### src/rtl/elementwise_divider_seq_if.sv
// Handshake and data bundle for the sequential element-wise divider.
// The master drives the request side and takes results; the slave is the divider.
interface elementwise_divider_seq_if #(
  parameter int N = 8,
  parameter int M = 2
);
  logic             in_valid;
  logic             in_ready;
  logic [M*2*N-1:0] dividend;
  logic [M*N-1:0]   divisor;
  logic             out_valid;
  logic             out_ready;
  logic [M*N-1:0]   quotient;
  logic [M*N-1:0]   remainder;
  logic [M-1:0]     div_zero;
  logic [M-1:0]     overflow;

  modport master (
    output in_valid, dividend, divisor, out_ready,
    input  in_ready, out_valid, quotient, remainder, div_zero, overflow
  );
  modport slave (
    input  in_valid, dividend, divisor, out_ready,
    output in_ready, out_valid, quotient, remainder, div_zero, overflow
  );
endinterface

### src/rtl/elementwise_divider_seq.sv
// Sequential vector divider: one shared restoring divider walks the M element
// pairs in turn, one quotient bit per cycle, flagging zero-divide and overflow.
module elementwise_divider_seq #(
  parameter int N = 8,
  parameter int M = 2
) (
  input  logic                        clk,
  input  logic                        rst,
  elementwise_divider_seq_if.slave    bus
);
  localparam int IW = (M > 1) ? $clog2(M) : 1;
  localparam int CW = $clog2(N + 1);

  typedef enum logic [2:0] {IDLE, LOAD, DIV, STORE, DONE} state_e;

  state_e                 state_q, state_d;
  logic [M-1:0][2*N-1:0]  dvd_q, dvd_d;
  logic [M-1:0][N-1:0]    dvs_q, dvs_d;
  logic [M-1:0][N-1:0]    quo_q, quo_d;
  logic [M-1:0][N-1:0]    rem_q, rem_d;
  logic [M-1:0]           dz_q, dz_d;
  logic [M-1:0]           ov_q, ov_d;
  logic [IW-1:0]          idx_q, idx_d;
  logic [CW-1:0]          cnt_q, cnt_d;
  // acc holds {partial remainder, unconsumed dividend bits / quotient bits}
  logic [2*N-1:0]         acc_q, acc_d;

  logic [2*N-1:0]         dvd_cur;
  logic [N-1:0]           dvs_cur;
  logic [N:0]             trial, diff;

  assign bus.in_ready  = (state_q == IDLE);
  assign bus.out_valid = (state_q == DONE);
  assign bus.quotient  = quo_q;
  assign bus.remainder = rem_q;
  assign bus.div_zero  = dz_q;
  assign bus.overflow  = ov_q;

  always_comb begin
    state_d = state_q;
    dvd_d   = dvd_q;
    dvs_d   = dvs_q;
    quo_d   = quo_q;
    rem_d   = rem_q;
    dz_d    = dz_q;
    ov_d    = ov_q;
    idx_d   = idx_q;
    cnt_d   = cnt_q;
    acc_d   = acc_q;
    dvd_cur = dvd_q[idx_q];
    dvs_cur = dvs_q[idx_q];
    trial   = {acc_q[2*N-1:N], acc_q[N-1]};
    // Partial remainder stays below the divisor, so diff[N] is a clean borrow.
    diff    = trial - {1'b0, dvs_cur};
    case (state_q)
      IDLE: if (bus.in_valid) begin
        dvd_d   = bus.dividend;
        dvs_d   = bus.divisor;
        dz_d    = '0;
        ov_d    = '0;
        idx_d   = '0;
        state_d = LOAD;
      end
      LOAD: begin
        acc_d = dvd_cur;
        cnt_d = '0;
        if (dvs_cur == '0) begin
          dz_d[idx_q] = 1'b1;
          state_d     = STORE;
        end else if (dvd_cur[2*N-1:N] >= dvs_cur) begin
          ov_d[idx_q] = 1'b1;
          state_d     = STORE;
        end else begin
          state_d = DIV;
        end
      end
      DIV: begin
        if (!diff[N]) acc_d = {diff[N-1:0], acc_q[N-2:0], 1'b1};
        else          acc_d = {trial[N-1:0], acc_q[N-2:0], 1'b0};
        cnt_d = cnt_q + CW'(1);
        if (cnt_q == CW'(N - 1)) state_d = STORE;
      end
      STORE: begin
        if (dz_q[idx_q]) begin
          quo_d[idx_q] = '1;
          rem_d[idx_q] = acc_q[N-1:0];
        end else if (ov_q[idx_q]) begin
          quo_d[idx_q] = '1;
          rem_d[idx_q] = '0;
        end else begin
          quo_d[idx_q] = acc_q[N-1:0];
          rem_d[idx_q] = acc_q[2*N-1:N];
        end
        if (idx_q == IW'(M - 1)) begin
          state_d = DONE;
        end else begin
          idx_d   = idx_q + IW'(1);
          state_d = LOAD;
        end
      end
      DONE: if (bus.out_ready) state_d = IDLE;
      default: state_d = IDLE;
    endcase
  end

  always_ff @(posedge clk) begin
    if (rst) begin
      state_q <= IDLE;
      dvd_q   <= '0;
      dvs_q   <= '0;
      quo_q   <= '0;
      rem_q   <= '0;
      dz_q    <= '0;
      ov_q    <= '0;
      idx_q   <= '0;
      cnt_q   <= '0;
      acc_q   <= '0;
    end else begin
      state_q <= state_d;
      dvd_q   <= dvd_d;
      dvs_q   <= dvs_d;
      quo_q   <= quo_d;
      rem_q   <= rem_d;
      dz_q    <= dz_d;
      ov_q    <= ov_d;
      idx_q   <= idx_d;
      cnt_q   <= cnt_d;
      acc_q   <= acc_d;
    end
  end
endmodule

### src/flat_wrapper.sv
// flat-port wrapper written by rule: the top's interface ports become plain ports
module elementwise_divider_seq_flat 
#(
  parameter int N = 8,
  parameter int M = 2
)
  (clk, rst, bus_in_valid, bus_dividend, bus_divisor, bus_out_ready, bus_in_ready, bus_out_valid, bus_quotient, bus_remainder, bus_div_zero, bus_overflow);
  elementwise_divider_seq_if #(.N(N), .M(M)) bus_i ();
  input  logic clk;
  input  logic rst;
  input wire logic [$bits(bus_i.in_valid)-1:0] bus_in_valid;
  input wire logic [$bits(bus_i.dividend)-1:0] bus_dividend;
  input wire logic [$bits(bus_i.divisor)-1:0] bus_divisor;
  input wire logic [$bits(bus_i.out_ready)-1:0] bus_out_ready;
  output wire logic [$bits(bus_i.in_ready)-1:0] bus_in_ready;
  output wire logic [$bits(bus_i.out_valid)-1:0] bus_out_valid;
  output wire logic [$bits(bus_i.quotient)-1:0] bus_quotient;
  output wire logic [$bits(bus_i.remainder)-1:0] bus_remainder;
  output wire logic [$bits(bus_i.div_zero)-1:0] bus_div_zero;
  output wire logic [$bits(bus_i.overflow)-1:0] bus_overflow;
  assign bus_i.in_valid = bus_in_valid;
  assign bus_i.dividend = bus_dividend;
  assign bus_i.divisor = bus_divisor;
  assign bus_i.out_ready = bus_out_ready;
  assign bus_in_ready = bus_i.in_ready;
  assign bus_out_valid = bus_i.out_valid;
  assign bus_quotient = bus_i.quotient;
  assign bus_remainder = bus_i.remainder;
  assign bus_div_zero = bus_i.div_zero;
  assign bus_overflow = bus_i.overflow;
  elementwise_divider_seq #(.N(N), .M(M)) u_core (.clk(clk), .rst(rst), .bus(bus_i));
endmodule
### config.mk
export PLATFORM = asap7
export DESIGN_NAME = elementwise_divider_seq_flat
export DESIGN_NICKNAME = d
export VERILOG_FILES = /design/src/rtl/elementwise_divider_seq_if.sv /design/src/rtl/elementwise_divider_seq.sv /design/src/flat_wrapper.sv
export SDC_FILE = /design/constraint.sdc
export NUM_CORES = 1
export LEC_CHECK = 0
export BUFFER_PORTS_ARGS = -buffer_cell BUFx2_ASAP7_75t_R
export CAP_MARGIN = 40
export CORE_ASPECT_RATIO = 1.5
export CORE_MARGIN = 2
export CORE_UTILIZATION = 53
export CORNER = BC
export DETAILED_ROUTE_END_ITERATION = 7
export GPL_TIMING_DRIVEN = 1
export PLACE_DENSITY_LB_ADDON = 0.08
export SLEW_MARGIN = 5
export SYNTH_ARGS = -nofsm -noshare
export SYNTH_HDL_FRONTEND = slang
export SYNTH_SLANG_ARGS = --single-unit
export TNS_END_PERCENT = 50
### constraint.sdc
# times in ps, capacitances in fF
create_clock -name clk -period 510 [get_ports clk]
set_clock_uncertainty 5 [all_clocks]
set_input_delay 76.5 -clock clk [delete_from_list [all_inputs] [get_ports clk]]
set_output_delay 76.5 -clock clk [all_outputs]
set_load 2 [all_outputs]
-- Word-level counts from Yosys, hierarchy flattened
Index checks and enable logic that the tools add are counted.
- input port bits: 52
- output and inout bits: 38
- bits in registers: 108
- logic and storage cells: 85
- muxes and demuxes: 38
- $add $sub $neg: 3
- order comparisons: 3
- equal/unequal tests: 11
- reduce and logical (&&, ||, !) cells: 11
- bitwise operators: 5
- operators with widths (operator ; count):
    2-to-1 mux 16 bit ; 7
    bitwise mux 16 bit ; 3
    one-hot mux 16 bit (2 select lines) ; 1
    2-to-1 mux 8 bit ; 3
    AND 16 bit ; 1
    NOT 16 bit ; 1
    OR 16 bit ; 1
    2-to-1 mux 3 bit ; 5
    one-hot mux 3 bit (5 select lines) ; 1
    subtractor 9 x 8 -> 9 bit ; 1
    demux 8 bit (select 1 bit) ; 1
    >= comparator 8 bit ; 1
    logical NOT 8 bit ; 1
    2-to-1 mux 1 bit ; 8
    2-to-1 mux 2 bit ; 4
    one-hot mux 2 bit (2 select lines) ; 2
    one-hot mux 4 bit (2 select lines) ; 1
    equality test 3 x 2 -> 1 bit (second input constant) ; 2
    inequality test 2 x 1 -> 1 bit (second input constant) ; 3
    inequality test 2 bit (second input constant) ; 3
    AND reduction 3 bit ; 2
    nonzero test 2 bit ; 3
    adder 4 x 1 -> 4 bit (second input constant) ; 1
    equality test 4 x 3 -> 1 bit (second input constant) ; 1
    other kinds (12) ; 14

-- Depth between registers and ports, before layout
Gate-level depths: netlist of the first run.
- word-level depth: 8
- mapped depth: 17
- depth with buffers taken out: 14

-- Worst setup path before layout of the first run
No wires, ideal clock.
- path kind: flip-flop to flip-flop
- from: register u_core.idx_q
- to: register u_core.acc_q[10]
- path slack: 137.2 ps
- data arrival time: 357.7 ps
- library setup time: 10.1 ps
- period minus slack after synthesis: 372.8 ps
- stages on the path, launching flop included: 17
- path buffers: 6
- data required time: 494.9 ps
- cells stage by stage: DFFHQNx1 -> BUFx6f -> BUFx3 -> BUFx2 -> BUFx2 -> BUFx2 -> AOI21x1 -> AND2x2 -> FAx1 -> INVx1 -> MAJx2 -> OAI21x1 -> AOI211x1 -> XNOR2x2 -> BUFx6f -> OR3x1 -> OA211x2
- cells in the longest elaborated chain, start to end: 5
- elaborated cells on any way between the ends: 7
- those cells by class: add/sub: 1; mux: 6
- RTL lines (item ; RTL line ; text):
    start: declaration ; elementwise_divider_seq.sv:23 ; logic [IW-1:0] idx_q, idx_d;
    start signal: assignment ; elementwise_divider_seq.sv:126 ; idx_q <= idx_d;
    2-to-1 mux 8 bit (implied by the code) (2 in series) ; elementwise_divider_seq.sv:51 ; dvs_cur = dvs_q[idx_q];
    subtractor 9 x 8 -> 9 bit ; elementwise_divider_seq.sv:54 ; diff = trial - {1'b0, dvs_cur};
    2-to-1 mux 16 bit ; elementwise_divider_seq.sv:78 ; if (!diff[N]) acc_d = {diff[N-1:0], acc_q[N-2:0], 1'b1};
    one-hot mux 16 bit (2 select lines) * ; elementwise_divider_seq.sv:55 ; case (state_q)
    end signal: assignment ; elementwise_divider_seq.sv:117 ; acc_q <= '0;
    end signal: assignment ; elementwise_divider_seq.sv:128 ; acc_q <= acc_d;
    end: declaration ; elementwise_divider_seq.sv:26 ; logic [2*N-1:0] acc_q, acc_d;
Mark *: on every way between the ends. The rest lies on a longest branch, timed or not. The select of a mux whose other input is x is not followed.
A chain may end at the register's enable or synchronous reset.

-- Worst setup path after layout of the first run
- from: register u_core.idx_q
- to: register u_core.acc_q[13]
The elaborated chain is that of the path after synthesis.

==> flow_metrics.py, run 1 <==
metrics = {
    "clocking": {
        "cts_tree": "done",
        "clkSinkCount": 108,
        "clockBufferDepth": 2,
        "cts_setup_buffers": 0,
        "clkTransAtPathRegs_ps": 24,
        "htree_levels": 3,
        "hold_buffers": 0,
        "cts_resized": 0,
        "insertion_delay_ps": 51,
        "cts_buffers": 9,
        "cts_root_buf": "BUFx4",
    },
    "timing": {
        "setup_violations": 0,
        "fin_crit_sh_pct": 67.1,
        "fmax_mhz": 2920,
        "slew_headroom_pct": 43.1,
        "tns_ps": 0,
        "rsz0062_at_grt": "false",
        "max_slew.worst_pin.slew_ps": 182,
        "min_period_ps": 342,
        "hold_slack_ps": 34.3,
        "hold_violations": 0,
        "maxSlewViolCount": 0,
    },
    "grt": {
        "track_usage_pct": 7.40,
        "grt_pass1_vias": 5590,
        "grt_pass1_wl_microns": 2780,
        "grt-ovfl-total": 0,
        "grt_max_degree": 58,
    },
    "die": {
        "die-area_sq_um": 281,
        "num_rows": 57,
        "io_pins": 90,
        "start_util_pct": 54.0,
        "coreArea_sq_um": 159,
        "die_w_microns": 14.4,
        "die_h_microns": 19.6,
    },
    "worst_setup_path": {
        "crit_chain": "BUFx3 > AOI21x1 > AND2x2 > FAx1 > INVx1 > MAJx2 > OAI21x1 > AOI211x1 > XNOR2x2 > OR4x1 > NAND3x1",
        "worst-path-max-fanout": 44,
        "start_kind": "register",
        "slowest_delay_ps": 44,
        "cpMaxStageDelayCell": "DFFHQNx1",
        "required_ps": 544,
        "crit_type": "register to register",
        "end_kind": "register",
        "crit_arrival_ps": 376,
    },
    "placement": {
        "port_buffers": 89,
        "gp_congestion": 0.592,
        "dp_hpwl_microns": 1390,
    },
    "cells_and_area": {
        "final_nets": 768,
        "n_fill_cell": 878,
        "areaGrowthSynthToFinish_pct": 9.43,
        "antenna_cells": 0,
        "drive_gt1_share_pct": 43.4,
    },
    "power": {
        "p_leak_nw": 57.5,
        "ir_worst_vdd_uv": 4200,
        "p_per_area_nw_per_um2": 16400,
    },
    "yosys": {
        "netlist_area_sq_um": 85.7,
        "ys_seq_area_share_pct": 36.8,
        "ys_warn_count": 1,
        "yosys_register_bits": 108,
        "postSynthAreaPerCell_sq_um": 0.130,
        "synth_nets": 715,
        "synth.distinct_cells": 38,
        "syn_inst": 661,
    },
    "route": {
        "drc": 0,
        "vias_per_cell": 7.14,
        "wl_per_cell_microns": 2.12,
        "vias": 5950,
        "drt_iter0_drc": 155,
        "ant_nets": 0,
        "drt_wl_total_microns": 1770,
        "firstDrtPassIters": 4,
    },
    "outcome": {
        "status": "finished clean",
    },
    "hold_path": {
        "hold_class": "register to register",
    },
    "run": {
        "maxCapViolations": 0,
    },
}
-- worst paths after layout --
kind,start,to,slack (ps),cells past startpoint
hold reg to reg,u_core.bus.overflow[0]$_SDFFE_PP0P_,u_core.bus.overflow[0]$_SDFFE_PP0P_,34,1
setup / recovery,u_core.idx_q$_SDFFE_PP0P_,u_core.acc_q[13]$_SDFFE_PP0P_,168,11
hold / removal,u_core.bus.overflow[0]$_SDFFE_PP0P_,u_core.bus.overflow[0]$_SDFFE_PP0P_,34,1
setup reg to reg,u_core.idx_q$_SDFFE_PP0P_,u_core.acc_q[13]$_SDFFE_PP0P_,168,11
-- power breakdown --
part / total (mW) / internal [mW] / switching, mW
clock: 0.171 / 0.0565 / 0.114
sequential: 0.539 / 0.448 / 0.0911
combinational: 0.830 / 0.426 / 0.404
-- cells in the mapped netlist, drive strengths merged --
library cell / count / share of area, %
AO221: 16 / 2.7
NAND2: 58 / 6.0
OR2: 21 / 2.1
AO32: 1 / 0.14
AOI21: 11 / 1.5
OR4: 3 / 0.36
INV: 84 / 4.3
AND2: 48 / 4.9
AO21: 29 / 3.0
AO22: 2 / 0.31
AOI22: 3 / 0.51
AOI221: 1 / 0.24
AND3: 9 / 0.92
XNOR2: 9 / 1.7
NOR2: 12 / 1.2
MAJ: 4 / 0.61
OA31: 1 / 0.26
AOI211: 12 / 2.5
AO31: 2 / 0.54
AO211: 1 / 0.27
OA21: 25 / 3.0
BUF: 51 / 4.6
NAND3: 3 / 0.56
OA22: 26 / 4.4
XOR2: 3 / 0.56
OAI22: 18 / 3.1
AND5: 3 / 0.41
OR3: 19 / 1.9
DFFHQN: 108 / 37
FA: 2 / 0.48
OAI21: 5 / 0.68
OA211: 61 / 8.3
AND4: 10 / 1.2
-- final cells by class --
class	instances	area, sq um	share of cell area [%]
Clock buffer	11	1.06	1.14
Clock inverter	5	0.744	0.793
Inverter	84	3.69	3.93
Multi-Input combinational cell	418	46.6	49.7
Sequential cell	108	31.5	33.6
Tap cell	114	3.32	3.55
Timing Repair Buffer	93	6.84	7.29
-- cells by family (layout without fill, tap and decap cells) --
| kind of cell | after synthesis | in the layout | share of synthesized area (%) |
|---|---|---|---|
| xor gates and xnor gates | 12 | 12 | 2.26 |
| DFF | 108 | 108 | 36.8 |
| and+or+nand+nor | 186 | 186 | 19.6 |
| adders and majority gates | 6 | 6 | 1.09 |
| buffers and inverters | 135 | 193 | 8.92 |
| AOI/OAI and AO/OA | 214 | 214 | 31.3 |
-- sequential cells by signal, summed over array words and instances (netlist names) --
register,count
u_core.state_q,3
u_core.cnt_q,4
u_core.bus.remainder,16
u_core.idx_q,1
u_core.bus.div_zero,2
u_core.dvs_q,16
u_core.bus.overflow,2
u_core.acc_q,16
u_core.dvd_q,32
u_core.bus.quotient,16
-- layer usage --
layer | vias to the layer above | global-route usage [%] | wire length (microns)
M1 | 2398 | - | -
M2 | 3180 | 15.1 | 663
M3 | 301 | 15.4 | 868
M4 | 71 | 2.48 | 136
M5 | 0 | 3.12 | 99
M6 | 0 | 0 | 0
M7 | - | 0 | 0
-- metrics by stage --
step	instances	worst slack (ps)	utilization (%)	instance area [sq um]	total power, mW
2_1_floorplan	661	137	-	85.7	1.32
3_3_place_gp	817	182	57.9	92.0	1.37
3_5_place_dp	817	175	57.9	92.0	1.38
4_1_cts	833	174	59.1	93.8	1.54
5_1_grt	833	157	59.1	93.8	1.59
6_report	833	168	59.1	93.8	1.54
-- worst max-delay path: cells and delay by family, from the launching register on --
family,cells,cell delay [ps]
xor+xnor,1,36
compound gates,3,63
buf+inv,2,54
flops,1,44
simple gates,3,63
fa+ha+maj,2,41
-- cell usage in the layout (no fill, tap or decap), drive strengths merged, types with 3 or more instances in the layout --
cell    count
OA21       25
OA22       26
NAND2      58
AO21       29
AND4       10
OR4         3
BUF       104
OR3        19
MAJ         4
OR2        21
AND3        9
DFFHQN    108
OAI22      18
NAND3       3
AND5        3
NOR2       12
AOI22       3
OAI21       5
AND2       48
XOR2        3
OA211      61
XNOR2       9
AO221      16
AOI211     12
AOI21      11
INV        88
Power figures use the tool's default switching activity.
==> inputs of run 2 (changes only) <==
--- a/config.mk
+++ b/config.mk
@@ -5,6 +5,7 @@
 export SDC_FILE = /design/constraint.sdc
 export NUM_CORES = 1
 export LEC_CHECK = 0
+export ABC_AREA = 1
 export BUFFER_PORTS_ARGS = -buffer_cell BUFx2_ASAP7_75t_R
 export CAP_MARGIN = 40
 export CORE_ASPECT_RATIO = 1.5
==> constraint.sdc (replaced) <==
# times in ps, capacitances in fF
create_clock -name clk -period 285 [get_ports clk]
set_clock_uncertainty 5 [all_clocks]
set_input_delay 42.75 -clock clk [delete_from_list [all_inputs] [get_ports clk]]
set_output_delay 42.75 -clock clk [all_outputs]
set_load 2 [all_outputs]
==> flow_metrics.py, run 2 <==
metrics = {
    "worst_setup_path": {
        "cp_top_family": "buffers and inverters",
        "worstRegToRegCells": 14,
        "slowest_delay_ps": 60,
        "cpMaxStageDelayCell": "DFFHQNx2",
        "crit_buf_inv": 5,
        "crit_arrival_ps": 324,
        "rrSetupSlack_ps": -2,
        "path_common_cell": "OAI21x1",
        "required_ps": 322,
        "r2r-start": "u_core.idx_q$_SDFFE_PP0P_",
        "end_kind": "register",
        "startpoint": "u_core.idx_q$_SDFFE_PP0P_",
        "r2r_end": "u_core.acc_q[8]$_SDFFE_PP0P_",
        "crit_type": "register to register",
        "crit_chain": "BUFx12f > INVx3 > NAND2x1 > NAND2x2 > NOR2x1 > INVx1 > OAI21x1 > BUFx3 > NOR2x2 > OAI21x1 > BUFx6f > AOI21x1 > OAI21x1 > AOI21x1",
        "start_kind": "register",
        "worst-path-max-fanout": 20,
    },
    "die": {
        "die-area_sq_um": 294,
        "start_util_pct": 54.7,
        "die_w_microns": 14.7,
        "io_pins": 90,
        "coreArea_sq_um": 166,
        "num_rows": 58,
        "die_h_microns": 20.0,
    },
    "route": {
        "ant_nets": 0,
        "vias": 6810,
        "drt_iter0_drc": 151,
        "drc": 0,
        "firstDrtPassIters": 4,
        "vias_per_cell": 6.78,
        "drt_wl_total_microns": 1970,
        "wl_per_cell_microns": 1.96,
    },
    "timing": {
        "slew_headroom_pct": 64.9,
        "timing.final.ws_setup_ps": -1.86,
        "max_slew.worst_pin.slew_ps": 112,
        "hold_violations": 0,
        "rsz0062_at_grt": "true",
        "min_period_ps": 287,
        "fin_crit_sh_pct": 101,
        "setup_violations": 4,
        "fmax_mhz": 3490,
        "maxSlewViolCount": 0,
    },
    "clocking": {
        "insertion_delay_ps": 53,
        "cts_root_buf": "BUFx4",
        "cts_buffers": 9,
        "clkTransAtPathRegs_ps": 29,
        "htree_levels": 3,
        "clockBufferDepth": 2,
        "cts_tree": "done",
        "clkSinkCount": 108,
    },
    "outcome": {
        "violations": "setup timing",
        "status": "complete, but fails checks",
    },
    "yosys": {
        "synth_nets": 805,
        "synthMostInstantiatedCell": "DFFHQNx1",
        "syn_inst": 751,
        "synthFlopType": "DFFHQNx1",
        "synth_top_cells_by_area": "DFFHQNx1 (35%), OA21x2 (7.2%), AOI21x1 (7.1%)",
        "ys_seq_area_share_pct": 34.7,
        "yosys_register_bits": 108,
        "netlist.area_leader.share_pct": 34.7,
        "postSynthAreaPerCell_sq_um": 0.121,
        "synth_top_area_cell": "DFFHQNx1",
        "async_reset_ff_share_pct": 0,
        "yosys-top-cells-count": "DFFHQNx1 (108), INVx1 (107), NAND2x1 (71)",
        "synth.distinct_cells": 32,
        "netlist_area_sq_um": 90.7,
        "ys_warn_count": 1,
    },
    "cells_and_area": {
        "areaGrowthSynthToFinish_pct": 17.1,
        "final_util_pct": 64.1,
        "n_fill_cell": 894,
        "antenna_cells": 0,
        "final_nets": 937,
        "fin_area_sq_um": 106,
        "drive_gt1_share_pct": 40.1,
        "multi_input_area_sq_um": 50.6,
        "final_common_cell": "BUFx2",
        "register_area_sq_um": 31.5,
        "layout_common_cells": "BUFx2 (114), DFFHQNx1 (107), INVx1 (104), NAND2x1 (70), OA21x2 (64)",
        "largest_reg_flops": 32,
        "largest-register": "u_core.dvd_q",
    },
    "run": {
        "maxCapViolations": 0,
    },
    "hold_path": {
        "hp-start": "bus_dividend[25]",
        "min_to": "u_core.dvd_q[25]$_SDFFE_PP0P_",
        "hold_class": "input pin to register",
        "holdPathStages": 2,
    },
    "grt": {
        "grt_max_degree": 88,
        "track_usage_pct": 8.13,
        "grt_pass1_vias": 6416,
        "grt_pass1_wl_microns": 3170,
        "grt-ovfl-total": 0,
    },
    "placement": {
        "dp_hpwl_microns": 1570,
        "port_buffers": 89,
        "dp_slack_ps": -1.87,
        "post_dp_cell_area_sq_um": 102,
        "gp_congestion": 0.573,
    },
    "power": {
        "p_per_area_nw_per_um2": 24200,
        "p_leak_nw": 68.1,
        "finalPower_mw": 2.57,
        "ir_worst_vdd_uv": 7790,
    },
}
run 2: worst max-delay path by stage:
stage	to	slack [ps]	cells after the start
2_1_floorplan	u_core.acc_q[15]$_SDFFE_PP0P_	-49	19
3_3_place_gp	u_core.acc_q[0]$_SDFFE_PP0P_	3	13
3_5_place_dp	u_core.acc_q[0]$_SDFFE_PP0P_	-2	13
4_1_cts	u_core.acc_q[8]$_SDFFE_PP0P_	1	16
5_1_grt	u_core.acc_q[8]$_SDFFE_PP0P_	-11	16
6_report	u_core.acc_q[8]$_SDFFE_PP0P_	-2	14
run 2: logic make-up (layout without fill, tap and decap cells):
| family | Yosys count | count (layout) | synth area share [%] |
|---|---|---|---|
| compound gates | 287 | 287 | 34.2 |
| simple gates | 187 | 187 | 19.1 |
| buf+inv | 156 | 293 | 9.58 |
| flops | 108 | 108 | 34.7 |
| xor+xnor | 9 | 9 | 1.59 |
| fa+ha+maj | 4 | 4 | 0.740 |
run 2: worst reg2reg max path, stage delays in order (launching register included):
cell	delay [ps]
DFFHQNx2	60
BUFx12f	23
INVx3	29
NAND2x1	18
NAND2x2	14
NOR2x1	11
INVx1	14
OAI21x1	13
BUFx3	17
NOR2x2	9
OAI21x1	11
BUFx6f	20
AOI21x1	14
OAI21x1	10
AOI21x1	9
run 2: power by group:
| part | switching (mW) | total (mW) | internal, mW | leakage (nW) |
|---|---|---|---|---|
| clock | 0.218 | 0.341 | 0.123 | 1.46 |
| combinational | 0.776 | 1.40 | 0.626 | 49.0 |
| sequential | 0.0936 | 0.825 | 0.732 | 17.6 |
run 2: per-stage QoR:
stage	hold slack [ps]	instances	TNS [ps]
2_1_floorplan	29.0	751	-339
3_3_place_gp	29.8	963	0
3_5_place_dp	29.9	963	-3.53
4_1_cts	0.106	998	0
5_1_grt	-0.0177	1004	-73.7
6_report	2.21	1004	-4.29
run 2: per-layer routing:
layer,wire length (microns),part of all wire [%],GRT usage (%)
M5,70,3.6,2.31
M3,1070,54,18.3
M4,138,7.0,2.00
M6,0,0,0
M7,0,0,0
M2,694,35,16.4
run 2: repair_timing:
item                                    in CTS  in global routing
hold buffers                                19                  5
setup buffers                                0                  1
pin swaps                                    2                 10
gates resized for setup                      2                  1
endpoints found under the hold margin       19                  5
endpoints found under the setup margin       5                 11
run 2: area by class of cell:
| class | instances | area share, % |
|---|---|---|
| Tap cell | 116 | 3.19 |
| Timing Repair Buffer | 166 | 12.6 |
| Inverter | 111 | 4.70 |
| Sequential cell | 108 | 29.7 |
| Clock inverter | 5 | 1.11 |
| Clock buffer | 11 | 1.15 |
| Multi-Input combinational cell | 487 | 47.6 |
==> inputs of run 3 (changes only) <==
--- a/config.mk
+++ b/config.mk
@@ -8,7 +8,7 @@
 export ABC_AREA = 1
 export BUFFER_PORTS_ARGS = -buffer_cell BUFx2_ASAP7_75t_R
 export CAP_MARGIN = 40
-export CORE_ASPECT_RATIO = 1.5
+export CORE_ASPECT_RATIO = 0.6
 export CORE_MARGIN = 2
 export CORE_UTILIZATION = 53
 export CORNER = BC
==> flow_metrics.py, run 3 (synthesized netlist as in run 2, its figures left out) <==
metrics = {
    "die": {
        "die-area_sq_um": 295,
        "coreArea_sq_um": 163,
        "num_rows": 36,
        "die_h_microns": 14.1,
        "die_w_microns": 20.9,
        "io_pins": 90,
        "start_util_pct": 55.6,
    },
    "clocking": {
        "cts_tree": "done",
        "clkTransAtPathRegs_ps": 30,
        "insertion_delay_ps": 53,
        "clkSinkCount": 108,
        "cts_buffers": 9,
        "htree_levels": 3,
        "clockBufferDepth": 2,
        "cts_root_buf": "BUFx4",
    },
    "timing": {
        "tns_ps": 0,
        "min_period_ps": 284,
        "hold_violations": 0,
        "fmax_mhz": 3520,
        "fin_crit_sh_pct": 99.6,
        "hold_slack_ps": 2.17,
        "slew_headroom_pct": 32.8,
        "setup_violations": 0,
        "max_slew.worst_pin.slew_ps": 215,
        "maxSlewViolCount": 0,
        "rsz0062_at_grt": "true",
    },
    "worst_setup_path": {
        "path_common_cell": "AOI21x1",
        "crit_buf_inv": 4,
        "worst-path-max-fanout": 5,
        "crit_type": "register to register",
        "r2r_end": "u_core.acc_q[13]$_SDFFE_PP0P_",
        "crit_chain": "BUFx6f > NAND2x1 > OA21x2 > INVx2 > FAx1 > INVx1 > BUFx3 > FAx1 > OAI21x1 > AOI21x1 > XOR2x2 > AOI21x1 > OAI21x1 > AOI21x1",
        "cp_top_family": "compound AO/OA/AOI/OAI gates",
        "startpoint": "u_core.idx_q$_SDFFE_PP0P_",
        "start_kind": "register",
        "end_kind": "register",
        "cpMaxStageDelayCell": "DFFHQNx2",
        "slowest_delay_ps": 49,
        "r2r-start": "u_core.idx_q$_SDFFE_PP0P_",
        "worstRegToRegCells": 14,
        "path_depth": 14,
        "crit_arrival_ps": 321,
        "crit_end": "u_core.acc_q[13]$_SDFFE_PP0P_",
        "rrSetupSlack_ps": 1,
        "required_ps": 322,
    },
    "placement": {
        "port_buffers": 89,
        "dp_hpwl_microns": 1610,
        "post_dp_cell_area_sq_um": 99.0,
        "gp_congestion": 0.584,
        "dp_cells": 902,
    },
    "cells_and_area": {
        "multi_input_area_sq_um": 50.6,
        "drive_gt1_share_pct": 39.3,
        "n_fill_cell": 930,
        "final_common_cell": "BUFx2",
        "final_util_pct": 63.6,
        "fin_area_sq_um": 104,
        "largest-register": "u_core.dvd_q",
        "register_area_sq_um": 31.5,
        "final_nets": 926,
        "antenna_cells": 0,
        "layout_common_cells": "BUFx2 (114), DFFHQNx1 (107), INVx1 (104), NAND2x1 (70), OA21x2 (64)",
        "fin_cells": 949,
        "largest_reg_flops": 32,
        "areaGrowthSynthToFinish_pct": 14.5,
    },
    "outcome": {
        "status": "finished clean",
    },
    "power": {
        "seq_power_share_pct": 32.1,
        "ir_worst_vdd_uv": 6000,
        "switching_power_mw": 1.12,
        "comb_power_share_pct": 54.9,
        "clkPwrFrac_pct": 13.0,
        "p_leak_nw": 66.9,
        "sw_frac_of_total_pct": 43.4,
        "p_per_area_nw_per_um2": 24800,
        "intPower_mw": 1.45,
    },
    "route": {
        "drt_iter0_drc": 188,
        "firstDrtPassIters": 3,
        "vias": 7026,
        "drc": 0,
        "wl_per_cell_microns": 2.20,
        "drt_wl_total_microns": 2090,
        "ant_nets": 0,
        "vias_per_cell": 7.40,
    },
    "grt": {
        "grt_max_degree": 88,
        "grt_pass1_vias": 6249,
        "track_usage_pct": 8.48,
        "grt-ovfl-total": 0,
        "grt_pass1_wl_microns": 3250,
    },
    "hold_path": {
        "hold_class": "input pin to register",
    },
    "run": {
        "maxCapViolations": 0,
    },
}
## run 3: area by class of cell
| type | instances | share of cell area [%] |
|---|---|---|
| inverters | 111 | 4.82 |
| clock buffers | 10 | 0.955 |
| clock inverters | 6 | 1.31 |
| well taps | 72 | 2.02 |
| multi-input cells | 487 | 48.7 |
| repair buffers | 155 | 11.9 |
| flip-flops and latches | 108 | 30.3 |
## run 3: worst min-delay path by stage
| stage | startpoint | to | slack [ps] | cells past startpoint |
|---|---|---|---|---|
| floorplan | u_core.bus.overflow[1]$_SDFFE_PP0P_ | u_core.bus.overflow[1]$_SDFFE_PP0P_ | 29 | 1 |
| global placement | u_core.bus.overflow[1]$_SDFFE_PP0P_ | u_core.bus.overflow[1]$_SDFFE_PP0P_ | 30 | 1 |
| detailed placement | u_core.bus.overflow[1]$_SDFFE_PP0P_ | u_core.bus.overflow[1]$_SDFFE_PP0P_ | 31 | 1 |
| CTS | bus_dividend[12] | u_core.dvd_q[12]$_SDFFE_PP0P_ | 2 | 2 |
| global route | bus_dividend[29] | u_core.dvd_q[29]$_SDFFE_PP0P_ | 0.08 | 2 |
| finish | bus_dividend[27] | u_core.dvd_q[27]$_SDFFE_PP0P_ | 2 | 2 |
## run 3: what timing repair did
item / in CTS / in global routing
endpoints found under the setup margin: 18 / 9
pin swaps: 2 / 5
hold endpoints to repair: 21 / 3
hold buffers: 21 / 3
setup buffers: 2 / 5
gates resized for setup: 2 / 1
## run 3: metal layers
layer	GRT usage (%)	vias up	routed length [microns]
M7	0	-	0
M6	0	0	0
M5	1.36	0	49
M4	3.37	60	266
M3	14.4	464	873
M2	22.3	3763	896
M1	-	2739	-
## run 3: power by group through the flow
| stage | Combinational, mW | Clock, mW | Sequential [mW] |
|---|---|---|---|
| floorplan | 1.14 | 0 | 0.832 |
| global placement | 1.32 | 0 | 0.850 |
| detailed placement | 1.34 | 0 | 0.849 |
| CTS | 1.36 | 0.336 | 0.824 |
| global route | 1.47 | 0.349 | 0.831 |
| finish | 1.41 | 0.335 | 0.825 |
## run 3: stage by stage
stage	worst slack [ps]	total power, mW
finish	1.04	2.57
global route	-13.2	2.65
floorplan	-48.5	1.97
CTS	0.306	2.52
detailed placement	-16.2	2.19
global placement	-12.8	2.17
